$ cat src/rtl/led_activity_ctrl.sv
// Ethernet TX/RX activity LED controller: stretches activity bursts into visible
// ON periods with a forced dark gap, plus saturating per-channel edge counters.

module led_activity_chan #(
    parameter int unsigned ON_TICKS  = 2,
    parameter int unsigned OFF_TICKS = 1,
    parameter int unsigned CNT_W     = 16
) (
    input  logic             clk,
    input  logic             rst_n,
    input  logic             tick,
    input  logic             act,
    input  logic             pol,
    input  logic             clr_cnt,
    output logic             led,
    output logic [CNT_W-1:0] cnt
);

    localparam int unsigned MAX_TICKS = (ON_TICKS > OFF_TICKS) ? ON_TICKS : OFF_TICKS;
    localparam int unsigned TC_W      = (MAX_TICKS < 2) ? 1 : $clog2(MAX_TICKS + 1);

    typedef enum logic [1:0] {
        ST_IDLE = 2'd0,
        ST_ON   = 2'd1,
        ST_OFF  = 2'd2
    } state_t;

    state_t          state;
    state_t          state_nxt;
    logic [TC_W-1:0] tcnt;
    logic [TC_W-1:0] tcnt_nxt;
    logic            pend;
    logic            pend_nxt;
    logic            act_d;
    logic            act_rise;

    // Next-state logic: ON/OFF periods are measured in shared prescaler ticks
    always_comb begin
        state_nxt = state;
        tcnt_nxt  = tcnt;
        pend_nxt  = pend;
        case (state)
            ST_IDLE: begin
                if (act) begin
                    state_nxt = ST_ON;
                    tcnt_nxt  = TC_W'(ON_TICKS);
                end
            end
            ST_ON: begin
                if (act) begin
                    pend_nxt = 1'b1;
                end
                if (tick) begin
                    if (tcnt == TC_W'(1)) begin
                        state_nxt = ST_OFF;
                        tcnt_nxt  = TC_W'(OFF_TICKS);
                    end else begin
                        tcnt_nxt = tcnt - TC_W'(1);
                    end
                end
            end
            ST_OFF: begin
                if (act) begin
                    pend_nxt = 1'b1;
                end
                if (tick) begin
                    if (tcnt == TC_W'(1)) begin
                        if (pend || act) begin
                            // Activity seen since this episode began earns exactly one more ON
                            state_nxt = ST_ON;
                            tcnt_nxt  = TC_W'(ON_TICKS);
                            pend_nxt  = 1'b0;
                        end else begin
                            state_nxt = ST_IDLE;
                        end
                    end else begin
                        tcnt_nxt = tcnt - TC_W'(1);
                    end
                end
            end
            default: begin
                state_nxt = ST_IDLE;
                tcnt_nxt  = '0;
                pend_nxt  = 1'b0;
            end
        endcase
    end

    always_ff @(posedge clk) begin
        if (!rst_n) begin
            state <= ST_IDLE;
            tcnt  <= '0;
            pend  <= 1'b0;
            led   <= 1'b0;
        end else begin
            state <= state_nxt;
            tcnt  <= tcnt_nxt;
            pend  <= pend_nxt;
            led   <= (state_nxt == ST_ON) ^ pol;
        end
    end

    assign act_rise = act & ~act_d;

    // Saturating rising-edge counter; clear has priority over a coincident edge
    always_ff @(posedge clk) begin
        if (!rst_n) begin
            act_d <= 1'b0;
            cnt   <= '0;
        end else begin
            act_d <= act;
            if (clr_cnt) begin
                cnt <= '0;
            end else if (act_rise && (cnt != {CNT_W{1'b1}})) begin
                cnt <= cnt + CNT_W'(1);
            end
        end
    end

endmodule

module led_activity_ctrl #(
    parameter int unsigned TICK_DIV  = 512,
    parameter int unsigned ON_TICKS  = 2,
    parameter int unsigned OFF_TICKS = 1,
    parameter int unsigned CNT_W     = 16
) (
    input  logic             clk,
    input  logic             rst_n,
    input  logic             act_tx,
    input  logic             act_rx,
    input  logic [1:0]       led_pol,
    input  logic             clr_cnt,
    output logic             led_tx,
    output logic             led_rx,
    output logic [CNT_W-1:0] cnt_tx,
    output logic [CNT_W-1:0] cnt_rx
);

    localparam int unsigned PS_W = (TICK_DIV < 2) ? 1 : $clog2(TICK_DIV);

    logic [PS_W-1:0] ps_cnt;
    logic            tick;

    assign tick = (ps_cnt == PS_W'(TICK_DIV - 1));

    // Shared LED time-base prescaler
    always_ff @(posedge clk) begin
        if (!rst_n) begin
            ps_cnt <= '0;
        end else if (tick) begin
            ps_cnt <= '0;
        end else begin
            ps_cnt <= ps_cnt + PS_W'(1);
        end
    end

    led_activity_chan #(
        .ON_TICKS  (ON_TICKS),
        .OFF_TICKS (OFF_TICKS),
        .CNT_W     (CNT_W)
    ) u_tx (
        .clk     (clk),
        .rst_n   (rst_n),
        .tick    (tick),
        .act     (act_tx),
        .pol     (led_pol[1]),
        .clr_cnt (clr_cnt),
        .led     (led_tx),
        .cnt     (cnt_tx)
    );

    led_activity_chan #(
        .ON_TICKS  (ON_TICKS),
        .OFF_TICKS (OFF_TICKS),
        .CNT_W     (CNT_W)
    ) u_rx (
        .clk     (clk),
        .rst_n   (rst_n),
        .tick    (tick),
        .act     (act_rx),
        .pol     (led_pol[0]),
        .clr_cnt (clr_cnt),
        .led     (led_rx),
        .cnt     (cnt_rx)
    );

endmodule

$ cat config.mk
export PLATFORM = ihp-sg13g2
export DESIGN_NAME = led_activity_ctrl
export DESIGN_NICKNAME = d
export VERILOG_FILES = /design/src/rtl/led_activity_ctrl.sv
export SDC_FILE = /design/constraint.sdc
export NUM_CORES = 1
export LEC_CHECK = 0
export BUFFER_PORTS_ARGS = -buffer_cell sg13g2_buf_2
export CORE_UTILIZATION = 30
export DETAILED_ROUTE_END_ITERATION = 12
export PLACE_DENSITY = 0.48
export SYNTH_ARGS = -nofsm -noshare
export SYNTH_HDL_FRONTEND = slang
export SYNTH_SLANG_ARGS = --single-unit
$ cat constraint.sdc
create_clock -name clk -period 1 [get_ports clk]
set_input_delay 0.2 -clock clk [delete_from_list [all_inputs] [get_ports clk]]
set_output_delay 0.2 -clock clk [all_outputs]
set_load 0.05 [all_outputs]
$ cat ihp-sg13g2_excerpts/config.mk
# Excerpt of ihp-sg13g2/config.mk
# A value set with ?= is a default, which the design's own settings replace.
export DONT_USE_CELLS += \
sg13g2_lgcp_1 \
sg13g2_sighold \
sg13g2_slgcp_1 \
sg13g2_dfrbp_2
export CORE_MARGIN ?= 17.5
export PLACE_DENSITY ?= 0.65
export MIN_ROUTING_LAYER    ?= Metal2
export MAX_ROUTING_LAYER    ?= Metal5
$ cat ihp-sg13g2_excerpts/tech.lef
# Excerpt of ihp-sg13g2/lef/sg13g2_tech.lef
LAYER Metal2
  TYPE ROUTING ;
  DIRECTION VERTICAL ;
  PITCH 0.48 ;
  WIDTH 0.20 ;
END Metal2
LAYER Metal3
  TYPE ROUTING ;
  DIRECTION HORIZONTAL ;
  PITCH 0.42 ;
  WIDTH 0.20 ;
END Metal3
LAYER Metal4
  TYPE ROUTING ;
  DIRECTION VERTICAL ;
  PITCH 0.48 ;
  WIDTH 0.20 ;
END Metal4
LAYER Metal5
  TYPE ROUTING ;
  DIRECTION HORIZONTAL ;
  PITCH 0.42 ;
  WIDTH 0.20 ;
END Metal5
# Excerpt of ihp-sg13g2/lef/sg13g2_stdcell.lef
SITE CoreSite
  CLASS CORE ;
  SIZE 0.48 BY 3.78 ;
END CoreSite
$ cat ihp-sg13g2_excerpts/setRC.tcl
# Excerpt of ihp-sg13g2/setRC.tcl
# kohm/um and pF/um, for estimates until the routed wires are extracted.
set_layer_rc -layer Metal2 -resistance 2.53519E-03 -capacitance 1.69121E-04
set_layer_rc -layer Metal3 -resistance 1.54329E-03 -capacitance 1.82832E-04
set_layer_rc -layer Metal4 -resistance 6.31424E-04 -capacitance 1.66454E-04
set_layer_rc -layer Metal5 -resistance 6.84051E-04 -capacitance 8.57431E-05
set_wire_rc -signal -resistance 2.07259E-03 -capacitance 1.73072E-04
set_wire_rc -clock -resistance 2.48603E-03 -capacitance 1.44812E-04
$ cat ihp-sg13g2_excerpts/cells.lib
/* Excerpt of the cell library that the flow read, with its values unchanged. Cells: for some kinds
   of gate, the type with the most instances after synthesis of run 1. Some cells of the worst setup
   path after synthesis of run 1 are included. Delay tables are given for some arcs of that path.
   Further tables are examples, with their first few index points only. Everything else is left out.
   */
/* ihp-sg13g2/lib/sg13g2_stdcell_typ_1p20V_25C.lib */
library (sg13g2_stdcell_typ_1p20V_25C) {
  delay_model : table_lookup;
  capacitive_load_unit (1,pf);
  leakage_power_unit : "1pW";
  time_unit : "1ns";
  voltage_unit : "1V";
  input_threshold_pct_fall : 50;
  input_threshold_pct_rise : 50;
  nom_temperature : 25;
  nom_voltage : 1.2;
  output_threshold_pct_fall : 50;
  output_threshold_pct_rise : 50;
  slew_lower_threshold_pct_fall : 20;
  slew_lower_threshold_pct_rise : 20;
  slew_upper_threshold_pct_fall : 80;
  slew_upper_threshold_pct_rise : 80;
  operating_conditions (sg13g2_stdcell_typ_1p20V_25C) {
    process : 1;
    temperature : 25;
    voltage : 1.2;
  }
  lu_table_template (TIMING_DELAY_7x7ds1) {
    variable_1 : input_net_transition;
    variable_2 : total_output_net_capacitance;
  }
  power_lut_template (passive_POWER_7x1ds1) {
    variable_1 : input_transition_time;
  }
  cell (sg13g2_a21oi_1) {
    area : 9.072;
    cell_leakage_power : 114.477;
    pin (Y) {
      direction : "output";
      function : "!((A1*A2)+B1)";
    }
    pin (A1) {
      direction : "input";
      capacitance : 0.00301392;
      rise_capacitance : 0.00298592;
      fall_capacitance : 0.00304192;
    }
    pin (A2) {
      direction : "input";
      capacitance : 0.00304949;
      rise_capacitance : 0.00309582;
      fall_capacitance : 0.00300316;
    }
    pin (B1) {
      direction : "input";
      capacitance : 0.00287829;
      rise_capacitance : 0.0029488;
      fall_capacitance : 0.00280779;
    }
  }
  cell (sg13g2_and4_2) {
    area : 16.3296;
    pin (X) {
      direction : "output";
      function : "(A*B*C*D)";
      timing () {
        related_pin : "C";
        timing_sense : positive_unate;
        timing_type : combinational;
        cell_rise (TIMING_DELAY_7x7ds1) {
          index_1 ("0.0186, 0.0966, 0.174, 0.3294, 0.6408, 1.263, 2.5074");
          index_2 ("0.001, 0.0468, 0.078, 0.1296, 0.216, 0.36, 0.6");
          values ( \
            "0.164102, 0.26281, 0.310518, 0.384186, 0.50492, 0.704782, 1.03735", \
            "0.193103, 0.292539, 0.340481, 0.414482, 0.535171, 0.735165, 1.06751", \
            "0.216531, 0.317117, 0.364783, 0.438867, 0.559717, 0.759816, 1.09211", \
            "0.254728, 0.358528, 0.406767, 0.480894, 0.602009, 0.801888, 1.13449", \
            "0.314731, 0.423901, 0.473836, 0.548206, 0.669364, 0.869569, 1.20195", \
            "0.400302, 0.522698, 0.574139, 0.648452, 0.769316, 0.97, 1.30226", \
            "0.518775, 0.662981, 0.719697, 0.79917, 0.922077, 1.12172, 1.45368" \
          );
        }
      }
    }
    pin (A) {
      direction : "input";
      capacitance : 0.00237367;
      rise_capacitance : 0.00236495;
      fall_capacitance : 0.0023824;
    }
    pin (B) {
      direction : "input";
      capacitance : 0.00249258;
      rise_capacitance : 0.00253172;
      fall_capacitance : 0.00245345;
    }
    pin (C) {
      direction : "input";
      capacitance : 0.00249039;
      rise_capacitance : 0.00253879;
      fall_capacitance : 0.00244199;
    }
    pin (D) {
      direction : "input";
      capacitance : 0.0024971;
      rise_capacitance : 0.00255491;
      fall_capacitance : 0.00243929;
    }
  }
  cell (sg13g2_dfrbpq_1) {
    area : 48.9888;
    cell_leakage_power : 510.516;
    pin (Q) {
      direction : "output";
      function : "IQ";
    }
    pin (CLK) {
      direction : "input";
      capacitance : 0.00276968;
      rise_capacitance : 0.00296935;
      fall_capacitance : 0.00253673;
      internal_power () {
        rise_power (passive_POWER_7x1ds1) {
          index_1 ("0.0186, 0.0966");
          values ( \
            "0.0110468, 0.0106605" \
          );
        }
      }
    }
    pin (D) {
      direction : "input";
      capacitance : 0.00141962;
      rise_capacitance : 0.00140953;
      fall_capacitance : 0.00142972;
    }
    pin (RESET_B) {
      direction : "input";
      capacitance : 0.00508666;
      rise_capacitance : 0.00509659;
      fall_capacitance : 0.00507838;
    }
    ff (IQ,IQN) {
      clear : "RESET_B'";
      clocked_on : "CLK";
      next_state : "D";
    }
  }
  cell (sg13g2_nand4_1) {
    area : 10.8864;
    pin (Y) {
      direction : "output";
      function : "!(A*B*C*D)";
      timing () {
        related_pin : "D";
        timing_sense : negative_unate;
        timing_type : combinational;
        cell_fall (TIMING_DELAY_7x7ds1) {
          index_1 ("0.0186, 0.0966, 0.174, 0.3294, 0.6408, 1.263, 2.5074");
          index_2 ("0.001, 0.0234, 0.039, 0.0648, 0.108, 0.18, 0.3");
          values ( \
            "0.0829563, 0.26089, 0.383439, 0.585524, 0.924268, 1.4886, 2.429", \
            "0.108794, 0.289985, 0.412895, 0.615797, 0.954387, 1.51909, 2.45905", \
            "0.1265, 0.313436, 0.436884, 0.639755, 0.978807, 1.54337, 2.48389", \
            "0.15249, 0.354015, 0.480567, 0.684932, 1.02435, 1.58912, 2.53059", \
            "0.187634, 0.422377, 0.557601, 0.77073, 1.11463, 1.68012, 2.62139", \
            "0.228723, 0.531543, 0.685669, 0.918641, 1.28188, 1.86062, 2.80524", \
            "0.284925, 0.693449, 0.885356, 1.15815, 1.56272, 2.18255, 3.1595" \
          );
        }
      }
    }
    pin (A) {
      direction : "input";
      capacitance : 0.00287103;
      rise_capacitance : 0.00290247;
      fall_capacitance : 0.00283958;
    }
    pin (B) {
      direction : "input";
      capacitance : 0.00301034;
      rise_capacitance : 0.00310698;
      fall_capacitance : 0.00291369;
    }
    pin (C) {
      direction : "input";
      capacitance : 0.00302907;
      rise_capacitance : 0.00313842;
      fall_capacitance : 0.00291972;
    }
    pin (D) {
      direction : "input";
      capacitance : 0.00299934;
      rise_capacitance : 0.00312127;
      fall_capacitance : 0.00287742;
    }
  }
  cell (sg13g2_nor2_1) {
    area : 7.2576;
    cell_leakage_power : 82.9235;
    pin (Y) {
      direction : "output";
      function : "!(A+B)";
    }
    pin (A) {
      direction : "input";
      capacitance : 0.00304068;
      rise_capacitance : 0.00301218;
      fall_capacitance : 0.00306918;
    }
    pin (B) {
      direction : "input";
      capacitance : 0.00291906;
      rise_capacitance : 0.00299277;
      fall_capacitance : 0.00284534;
    }
  }
  cell (sg13g2_o21ai_1) {
    area : 9.072;
    pin (Y) {
      direction : "output";
      function : "!((A1+A2)*B1)";
      timing () {
        related_pin : "A1";
        timing_sense : negative_unate;
        timing_type : combinational;
        cell_rise (TIMING_DELAY_7x7ds1) {
          index_1 ("0.0186, 0.0966, 0.174, 0.3294, 0.6408, 1.263, 2.5074");
          index_2 ("0.001, 0.0234, 0.039, 0.0648, 0.108, 0.18, 0.3");
          values ( \
            "0.0668415, 0.223627, 0.330984, 0.508018, 0.804765, 1.29807, 2.12143", \
            "0.0953483, 0.256032, 0.363672, 0.540956, 0.837477, 1.33134, 2.15476", \
            "0.113884, 0.283765, 0.391799, 0.569293, 0.86581, 1.36012, 2.18272", \
            "0.14018, 0.334521, 0.447091, 0.626565, 0.923634, 1.41808, 2.24234", \
            "0.177062, 0.419033, 0.545726, 0.737104, 1.04045, 1.5361, 2.35958", \
            "0.230108, 0.545586, 0.69841, 0.92049, 1.25197, 1.76604, 2.59242", \
            "0.311662, 0.729801, 0.929623, 1.20332, 1.59581, 2.17108, 3.04503" \
          );
        }
      }
    }
    pin (A1) {
      direction : "input";
      capacitance : 0.00337155;
      rise_capacitance : 0.00346418;
      fall_capacitance : 0.00327892;
    }
    pin (A2) {
      direction : "input";
      capacitance : 0.0033406;
      rise_capacitance : 0.00352754;
      fall_capacitance : 0.00315366;
    }
    pin (B1) {
      direction : "input";
      capacitance : 0.00320963;
      rise_capacitance : 0.00329962;
      fall_capacitance : 0.00311964;
    }
  }
}
# Use of the excerpt's cells after synthesis of run 1

Instances and area:

| cell type                     | number | area of all instances (µm²) |
|---|---|---|
| dfrbpq_1                      | 55     | 2694.4 |
| nor2_1                        | 34     | 246.8 |
| a21oi_1                       | 29     | 263.1 |
| o21ai_1                       | 19     | 172.4 |
| nand4_1                       | 12     | 130.6 |
| and4_2                        | 1      | 16.3 |
| types not in the excerpt (26) | 164    | 1707.3 |
| all cells                     | 314    | 5230.8 |

# Worst setup path after synthesis of run 1, arc by arc

No wires, ideal clock.

Kind: register -> register
Clock arrival at the launching flip-flop: 0.0000 ns

Arcs:

| cell type | arc    | transitions | slew at the input (ns) | fanout | load capacitance (pF) | cell delay (ns) | arrival at the output (ns) |
|---|---|---|---|---|---|---|---|
| dfrbpq_1  | CLK->Q | rise->rise  | 0.0000                 | 6      | 0.0640                | 0.3255          | 0.3255 |
| and4_2    | C->X   | rise->rise  | 0.2659                 | 5      | 0.0148                | 0.2699          | 0.5954 |
| nand4_1   | D->Y   | rise->fall  | 0.0709                 | 3      | 0.0124                | 0.1920          | 0.7874 |
| o21ai_1   | A1->Y  | fall->rise  | 0.2014                 | 1      | 0.0051                | 0.1505          | 0.9379 |
| xnor2_1   | B->Y   | rise->rise  | 0.1041                 | 1      | 0.0026                | 0.1073          | 1.0451 |
| and2_1    | B->X   | rise->rise  | 0.0793                 | 1      | 0.0014                | 0.0962          | 1.1413 |

Arrival time: 1.1413 ns
Data required time: 0.8826 ns
Slack: -0.2587 ns

==> results of run 1 <==
-- placed cells by master, fill, tap and decap left out --
| cell type | Yosys | final |
|---|---|---|
| a21o_1 | 1 | 1 |
| a21oi_1 | 29 | 24 |
| a21oi_2 | 0 | 5 |
| a221oi_1 | 2 | 2 |
| a22oi_1 | 2 | 2 |
| and2_1 | 17 | 17 |
| and3_1 | 6 | 4 |
| and3_2 | 0 | 2 |
| and4_1 | 9 | 8 |
| and4_2 | 1 | 2 |
| buf_1 | 10 | 87 |
| buf_2 | 2 | 61 |
| buf_4 | 0 | 10 |
| buf_8 | 1 | 4 |
| dfrbpq_1 | 55 | 22 |
| dfrbpq_2 | 0 | 33 |
| inv_1 | 7 | 8 |
| mux2_1 | 1 | 1 |
| nand2_1 | 19 | 16 |
| nand2_2 | 0 | 3 |
| nand2b_1 | 7 | 7 |
| nand3_1 | 15 | 15 |
| nand3b_1 | 2 | 2 |
| nand4_1 | 12 | 12 |
| nor2_1 | 34 | 29 |
| nor2_2 | 1 | 6 |
| nor2b_1 | 7 | 6 |
| nor2b_2 | 3 | 4 |
| nor3_2 | 2 | 13 |
| nor4_2 | 0 | 1 |
| o21ai_1 | 19 | 19 |
| or2_1 | 6 | 5 |
| or2_2 | 0 | 1 |
| or3_1 | 10 | 10 |
| tiehi | 1 | 55 |
| xnor2_1 | 10 | 10 |
| xor2_1 | 11 | 11 |
-- path summary, 6_finish.rpt --
kind	to	slack [ps]	cells past startpoint
min reg2reg	u_rx.cnt[12]	330	2
max reg2reg	u_tx.led	-90	5
max	u_tx.led	-90	5
min	u_tx.led	140	3
-- cells by family after synthesis --
family | share of synthesized area
xor gates and xnor gates | 0.0583
muxes | 0.00347
other | 0.00139
buffers and inverters | 0.0291
and+or+nand+nor | 0.297
AOI/OAI and AO/OA | 0.0954
DFF | 0.515
-- through the flow --
step                      hold WS (ps)  cell area, µm²  total power, µW  TNS [ps]
after floorplan                    265            5720             3200     -1410
after global placement             304            6640             3270     -1270
after detailed placement           319            6640             3270     -1590
after CTS                          126            6900             4150      -613
after global routing               121            7150             4270     -3130
final                              141            7150             4110      -658
-- power by group through the flow --
stage | Combinational, µW | Clock (µW) | Sequential [µW]
after floorplan | 107 | 0 | 3090
after global placement | 193 | 0 | 3080
after detailed placement | 192 | 0 | 3080
after CTS | 194 | 928 | 3030
after global routing | 221 | 1020 | 3030
final | 196 | 878 | 3030
-- cell type report --
class / count / area [µm²] / share of cell area
Inverter: 7 / 38.1 / 0.00533
Sequential cell: 55 / 2750 / 0.385
Timing Repair Buffer: 148 / 1260 / 0.176
Clock inverter: 1 / 5.44 / 0.000761
Multi-Input combinational cell: 238 / 2530 / 0.354
Clock buffer: 14 / 167 / 0.0233
Tie cell: 55 / 399 / 0.0558
-- worst reg2reg max path: cells and delay by family, from the launching register on --
family / cells / stage delay (ps)
AO/OA/AOI/OAI: 1 / 250
flip-flops: 1 / 200
XOR/XNOR: 1 / 140
AND/OR/NAND/NOR: 3 / 390
-- state kept, by name, indices dropped and copies added (netlist names) --
| register | cells |
|---|---|
| u_rx.pend | 1 |
| u_rx.led | 1 |
| u_tx.state | 2 |
| u_rx.act_d | 1 |
| u_tx.led | 1 |
| u_rx.state | 2 |
| u_tx.pend | 1 |
| u_tx.act_d | 1 |
| u_rx.tcnt | 2 |
| u_tx.cnt | 16 |
| ps_cnt | 9 |
| u_tx.tcnt | 2 |
| u_rx.cnt | 16 |
-- layer usage --
layer   part of all wire  vias to the layer above  routed length (µm)  track usage
Metal4             0.019                        0                 194            0
Metal2              0.53                     1138                5360        0.123
Metal3              0.45                       41                4470       0.0802
Metal1                 -                     1484                   -            -
Metal5                 0                        -                   0            0
-- timing repair --
item / 4_1_cts / 5_1_grt
endpoints found under the setup margin: 30 / 47
pin swaps: 20 / 37
setup buffers: 7 / 12
gates resized for setup: 8 / 37
==> flow_summary.ini, run 1 <==
[clocking]
cts_sinks = 55
clk_latency_ps = 230
cts-hold-fix-buffers = 0
clkTransAtPathRegs_ps = 50
cts_buffer_depth = 2
numCtsBuffers = 9
cts-htree-levels = 3
ctsRootBufferMaster = buf_4
cts_tree = built

[pwr]
p_int_uw = 3480
combPwrFrac = 0.048
power.switching_uw = 627
p_leak_uw = 0.637
p_sw_frac = 0.153
clkPwrFrac = 0.214
peakVddDrop_uv = 6430
p_per_area_nw_per_um2 = 574
sequentialPowerShare = 0.738

[flow_run]
drv_cap = 0

[global_route]
grt_start_max_net_pins = 9
grt_pass1_vias = 2716
global_route.usage.total = 0.0495
grt_overflow = 0
antenna_found_initial = 0
grt_pass1_wl_um = 16100

[place]
dpl_worst_slack_ps = -144
placed_cells = 485
gp_congestion = 0.464
io_buffers = 40
dp_hpwl_um = 7650

[floorplanning]
coreArea_um2 = 16900
taps = 0
rows = 34
io_pins = 41
start_util = 0.309
die-area_um2 = 27900
die_w_um = 167
die_y_um = 167

[logic_synthesis]
synth_area_um2 = 5230
ys_top_cells_by_count = dfrbpq_1, nor2_1, a21oi_1, nand2_1, o21ai_1
yosys-top-cells-area = dfrbpq_1, a21oi_1, nor2_1, o21ai_1, xor2_1
synth_top_area_frac = 0.515
ys_warn_count = 1
ys_ff_latch = 55
syn_avg_cell_area_um2 = 16.7
synthCells = 314
synth_ff_type = dfrbpq_1
synth_top_area_cell = dfrbpq_1
seq_area_frac_synth = 0.515
synth.most_common_cell = dfrbpq_1
yosysUniqueCellTypes = 32

[timing]
setup_viol = 16
worst_slew_pin_slew_ps = 210
drv_fanout = 0
final_max_slew_viol_count = 0
max_freq_mhz = 920
layout_setup_ws_ps = -86.9
layout_min_cycle_time_ps = 1090
finalClockSkew_ps = 5.84
relSlewSlack = 0.916
period_share = 1.09
hold_viol = 0
rsz0062_at_grt = yes

[finish]
area_delta_synth_final_pct = 36.7
fin_nets = 521
diodes = 0
final_util = 0.423
instances_no_fill = 518
nFillCells = 1070
drive_above_1_share = 0.280

[setup_path]
cp_data_required_time_ps = 1120
cp_slowest_cell = a221oi_1
slowest_delay_ps = 250
path_delay_family = simple AND/OR/NAND/NOR gates
critPathBufInv = 0
end_kind = flip-flop
r2r_start = ps_cnt[3]
startpoint = ps_cnt[3]
timing.critical_path.cells = and4_1 > nand4_1 > a221oi_1 > xnor2_1 > nor2_1
startpoint_type = flip-flop
arrival_ps = 1210
cp_max_fo = 4
worst-setup-path-type = reg -> reg

[detailed_routing]
wl_per_cell_um = 19.3
via_count = 2663
route.detailed.drc = 0
drt-total-wl_um = 10000
via_per_inst = 5.14
ant_nets = 0
drt_first_pass_iters = 4
first_iter_violations = 82

[min_path]
hp-class = in -> reg
min_from = led_pol[1]

[outcome]
status = finished with violations
violations = setup timing
Power figures use the tool's default switching activity.
==> run 2: changes to the inputs <==
- ABC_AREA: unset -> 1
- CORE_UTILIZATION: 30 -> 23
- PLACE_DENSITY: 0.48 -> 0.39
==> run 2 against run 1 <==
Effect of this change:
- the flow still finishes with violations (setup timing)
- worst setup slack worse by 480 ps
- die area is 30% higher
- clock power is 51% higher
- combinational power grew to 2.8 times the previous value
- fmax is 31% lower
- global-route usage is 0.55 points lower
- critical path depth is 9 higher
- area after synthesis is 5.8% higher
- critical endpoint is now u_rx.cnt[6]
==> flow_summary.ini, run 2 <==
[outcome]
status = finished with violations
violations = setup timing

[clocking]
cts-htree-levels = 3
cts_sinks = 55
ctsRootBufferMaster = buf_8
clkTransAtPathRegs_ps = 30
cts_buffer_depth = 2
numCtsBuffers = 9
clk_latency_ps = 180
cts_tree = built

[global_route]
grt_pass1_wl_um = 18300
global_route.usage.total = 0.0440
grt_start_max_net_pins = 9
grt_overflow = 0
grt_pass1_vias = 3158
antenna_found_initial = 0

[timing]
relSlewSlack = 0.915
setup_viol = 51
max_freq_mhz = 638
period_share = 1.57
rsz0062_at_grt = yes
hold_viol = 0
finalClockSkew_ps = 4.39
worst_slew_pin_slew_ps = 212
layout_min_cycle_time_ps = 1570
final_max_slew_viol_count = 0
layout_setup_ws_ps = -568
drv_fanout = 0

[detailed_routing]
ant_nets = 0
top_layer = Metal4
drt-total-wl_um = 11500
first_iter_violations = 75
wl_per_cell_um = 18.5
via_per_inst = 4.76
wl_metal3_um = 5100
drt_first_pass_iters = 4
via_count = 2968
routed-wl-metal4_um = 64
route.detailed.drc = 0
drt-metal2-wl_um = 6350

[logic_synthesis]
synth_area_um2 = 5530
yosys-top-cells-area = dfrbpq_1, nand2_1, nor2_1, xnor2_1, nand3_1
synthCells = 372
ys_warn_count = 1
synth_ff_type = dfrbpq_1
syn_avg_cell_area_um2 = 14.9
yosysUniqueCellTypes = 24
seq_area_frac_synth = 0.487
synth_top_area_frac = 0.487
synth_top_area_cell = dfrbpq_1
synth.most_common_cell = nand2_1
ys_ff_latch = 55
ys_top_cells_by_count = nand2_1, dfrbpq_1, nor2_1, inv_1, nand3_1

[floorplanning]
start_util = 0.237
io_pins = 41
coreArea_um2 = 23400
die_y_um = 190
taps = 0
die-area_um2 = 36100
die_w_um = 190
rows = 40

[pwr]
total_power_uw = 4980
peakVddDrop_uv = 14400
p_leak_uw = 0.979
p_per_area_nw_per_um2 = 614

[finish]
diodes = 0
regArea_um2 = 2710
drive_above_1_share = 0.293
stdcell_area_um2 = 8110
area_delta_synth_final_pct = 46.5
reg_top3 = u_rx.cnt x16, u_tx.cnt x16, ps_cnt x9
nFillCells = 1618
final_common_cell = buf_1
fin_nets = 626
mostFrequentLayoutCells = buf_1, tiehi, buf_2
multi_input_area_um2 = 2730

[min_path]
hp-class = in -> reg
min_from = led_pol[0]

[setup_path]
startpoint_type = flip-flop
cp_data_required_time_ps = 1060
crit_top_cell = nor3_2
cp_max_fo = 6
critPathBufInv = 4
arrival_ps = 1630
r2r_start = u_rx.cnt[1]
startpoint = u_rx.cnt[1]
worst-setup-path-type = reg -> reg
end_kind = flip-flop
cp_slowest_cell = dfrbpq_2
slowest_delay_ps = 190
path_delay_family = simple AND/OR/NAND/NOR gates
timing.critical_path.cells = nand2_2 > nor3_2 > nand4_1 > buf_4 > nor3_2 > nand4_1 > buf_2 > nor3_2 > nand3_1 > buf_2 > buf_8 > nand3_1 > nand2_1 > nor2_1

[place]
placed_cell_area_um2 = 7230
dp_hpwl_um = 8500
io_buffers = 40
gp_congestion = 0.481

[flow_run]
drv_cap = 0
run 2: cell count changes in the layout (fill, tap and decap cells not counted), sizes merged, moves of 8 or more:
cell | before | now
nand3 | 15 | 34
buf | 162 | 206
nor2 | 35 | 70
xor2 | 11 | 0
nand2 | 19 | 62
nand4 | 12 | 4
and2 | 17 | 1
inv | 8 | 39
or3 | 10 | 0
and4 | 10 | 0
xnor2 | 10 | 22
run 2: cells by family after synthesis:
family / share of synthesized area
and+or+nand+nor: 0.305
DFF: 0.487
AOI/OAI and AO/OA: 0.0865
buffers and inverters: 0.0630
xor gates and xnor gates: 0.0577
other: 0.00131
run 2: per-layer routing:
layer,vias up,global-route usage
Metal1,1699,-
Metal2,1253,0.104
Metal4,0,0
Metal5,-,0
Metal3,16,0.0749
run 2: final timing paths:
| path | end | slack, ps | cells after the start |
|---|---|---|---|
| setup / recovery | u_rx.cnt[6] | -570 | 14 |
| hold / removal | u_rx.led | 150 | 2 |
| setup reg to reg | u_rx.cnt[6] | -570 | 14 |
| hold reg to reg | ps_cnt[8] | 310 | 2 |
run 2: cell type report:
cell class | instances | share of cell area
multi-input combinational | 269 | 0.336
sequential | 55 | 0.335
timing repair buffer | 191 | 0.217
tie | 55 | 0.0492
clock buffer | 15 | 0.0316
inverter | 38 | 0.0302
clock inverter | 1 | 0.000671
run 2: stage by stage:
| stage | hold slack, ps | setup TNS [ps] | setup slack, ps | util | std cells |
|---|---|---|---|---|---|
| after floorplan | 247 | -25230 | -737 | - | 426 |
| after global placement | 303 | -21530 | -627 | 0.309 | 568 |
| after detailed placement | 305 | -22940 | -618 | 0.309 | 568 |
| after CTS | 138 | -23150 | -604 | 0.335 | 606 |
| after global routing | 139 | -30870 | -772 | 0.347 | 624 |
| final | 154 | -22580 | -568 | 0.347 | 624 |
run 2: repair_timing:
action | CTS | global route
pin swaps | 39 | 28
hold buffers | 0 | 0
resized for setup | 34 | 30
setup endpoints to repair | 51 | 51
gates cloned | 0 | 0
setup buffers | 24 | 35
run 2: report_power, final:
part           internal (µW)  switching, µW  total (µW)
Sequential              3070           27.1        3100
Combinational            221            325         546
Clock                    735            593        1330
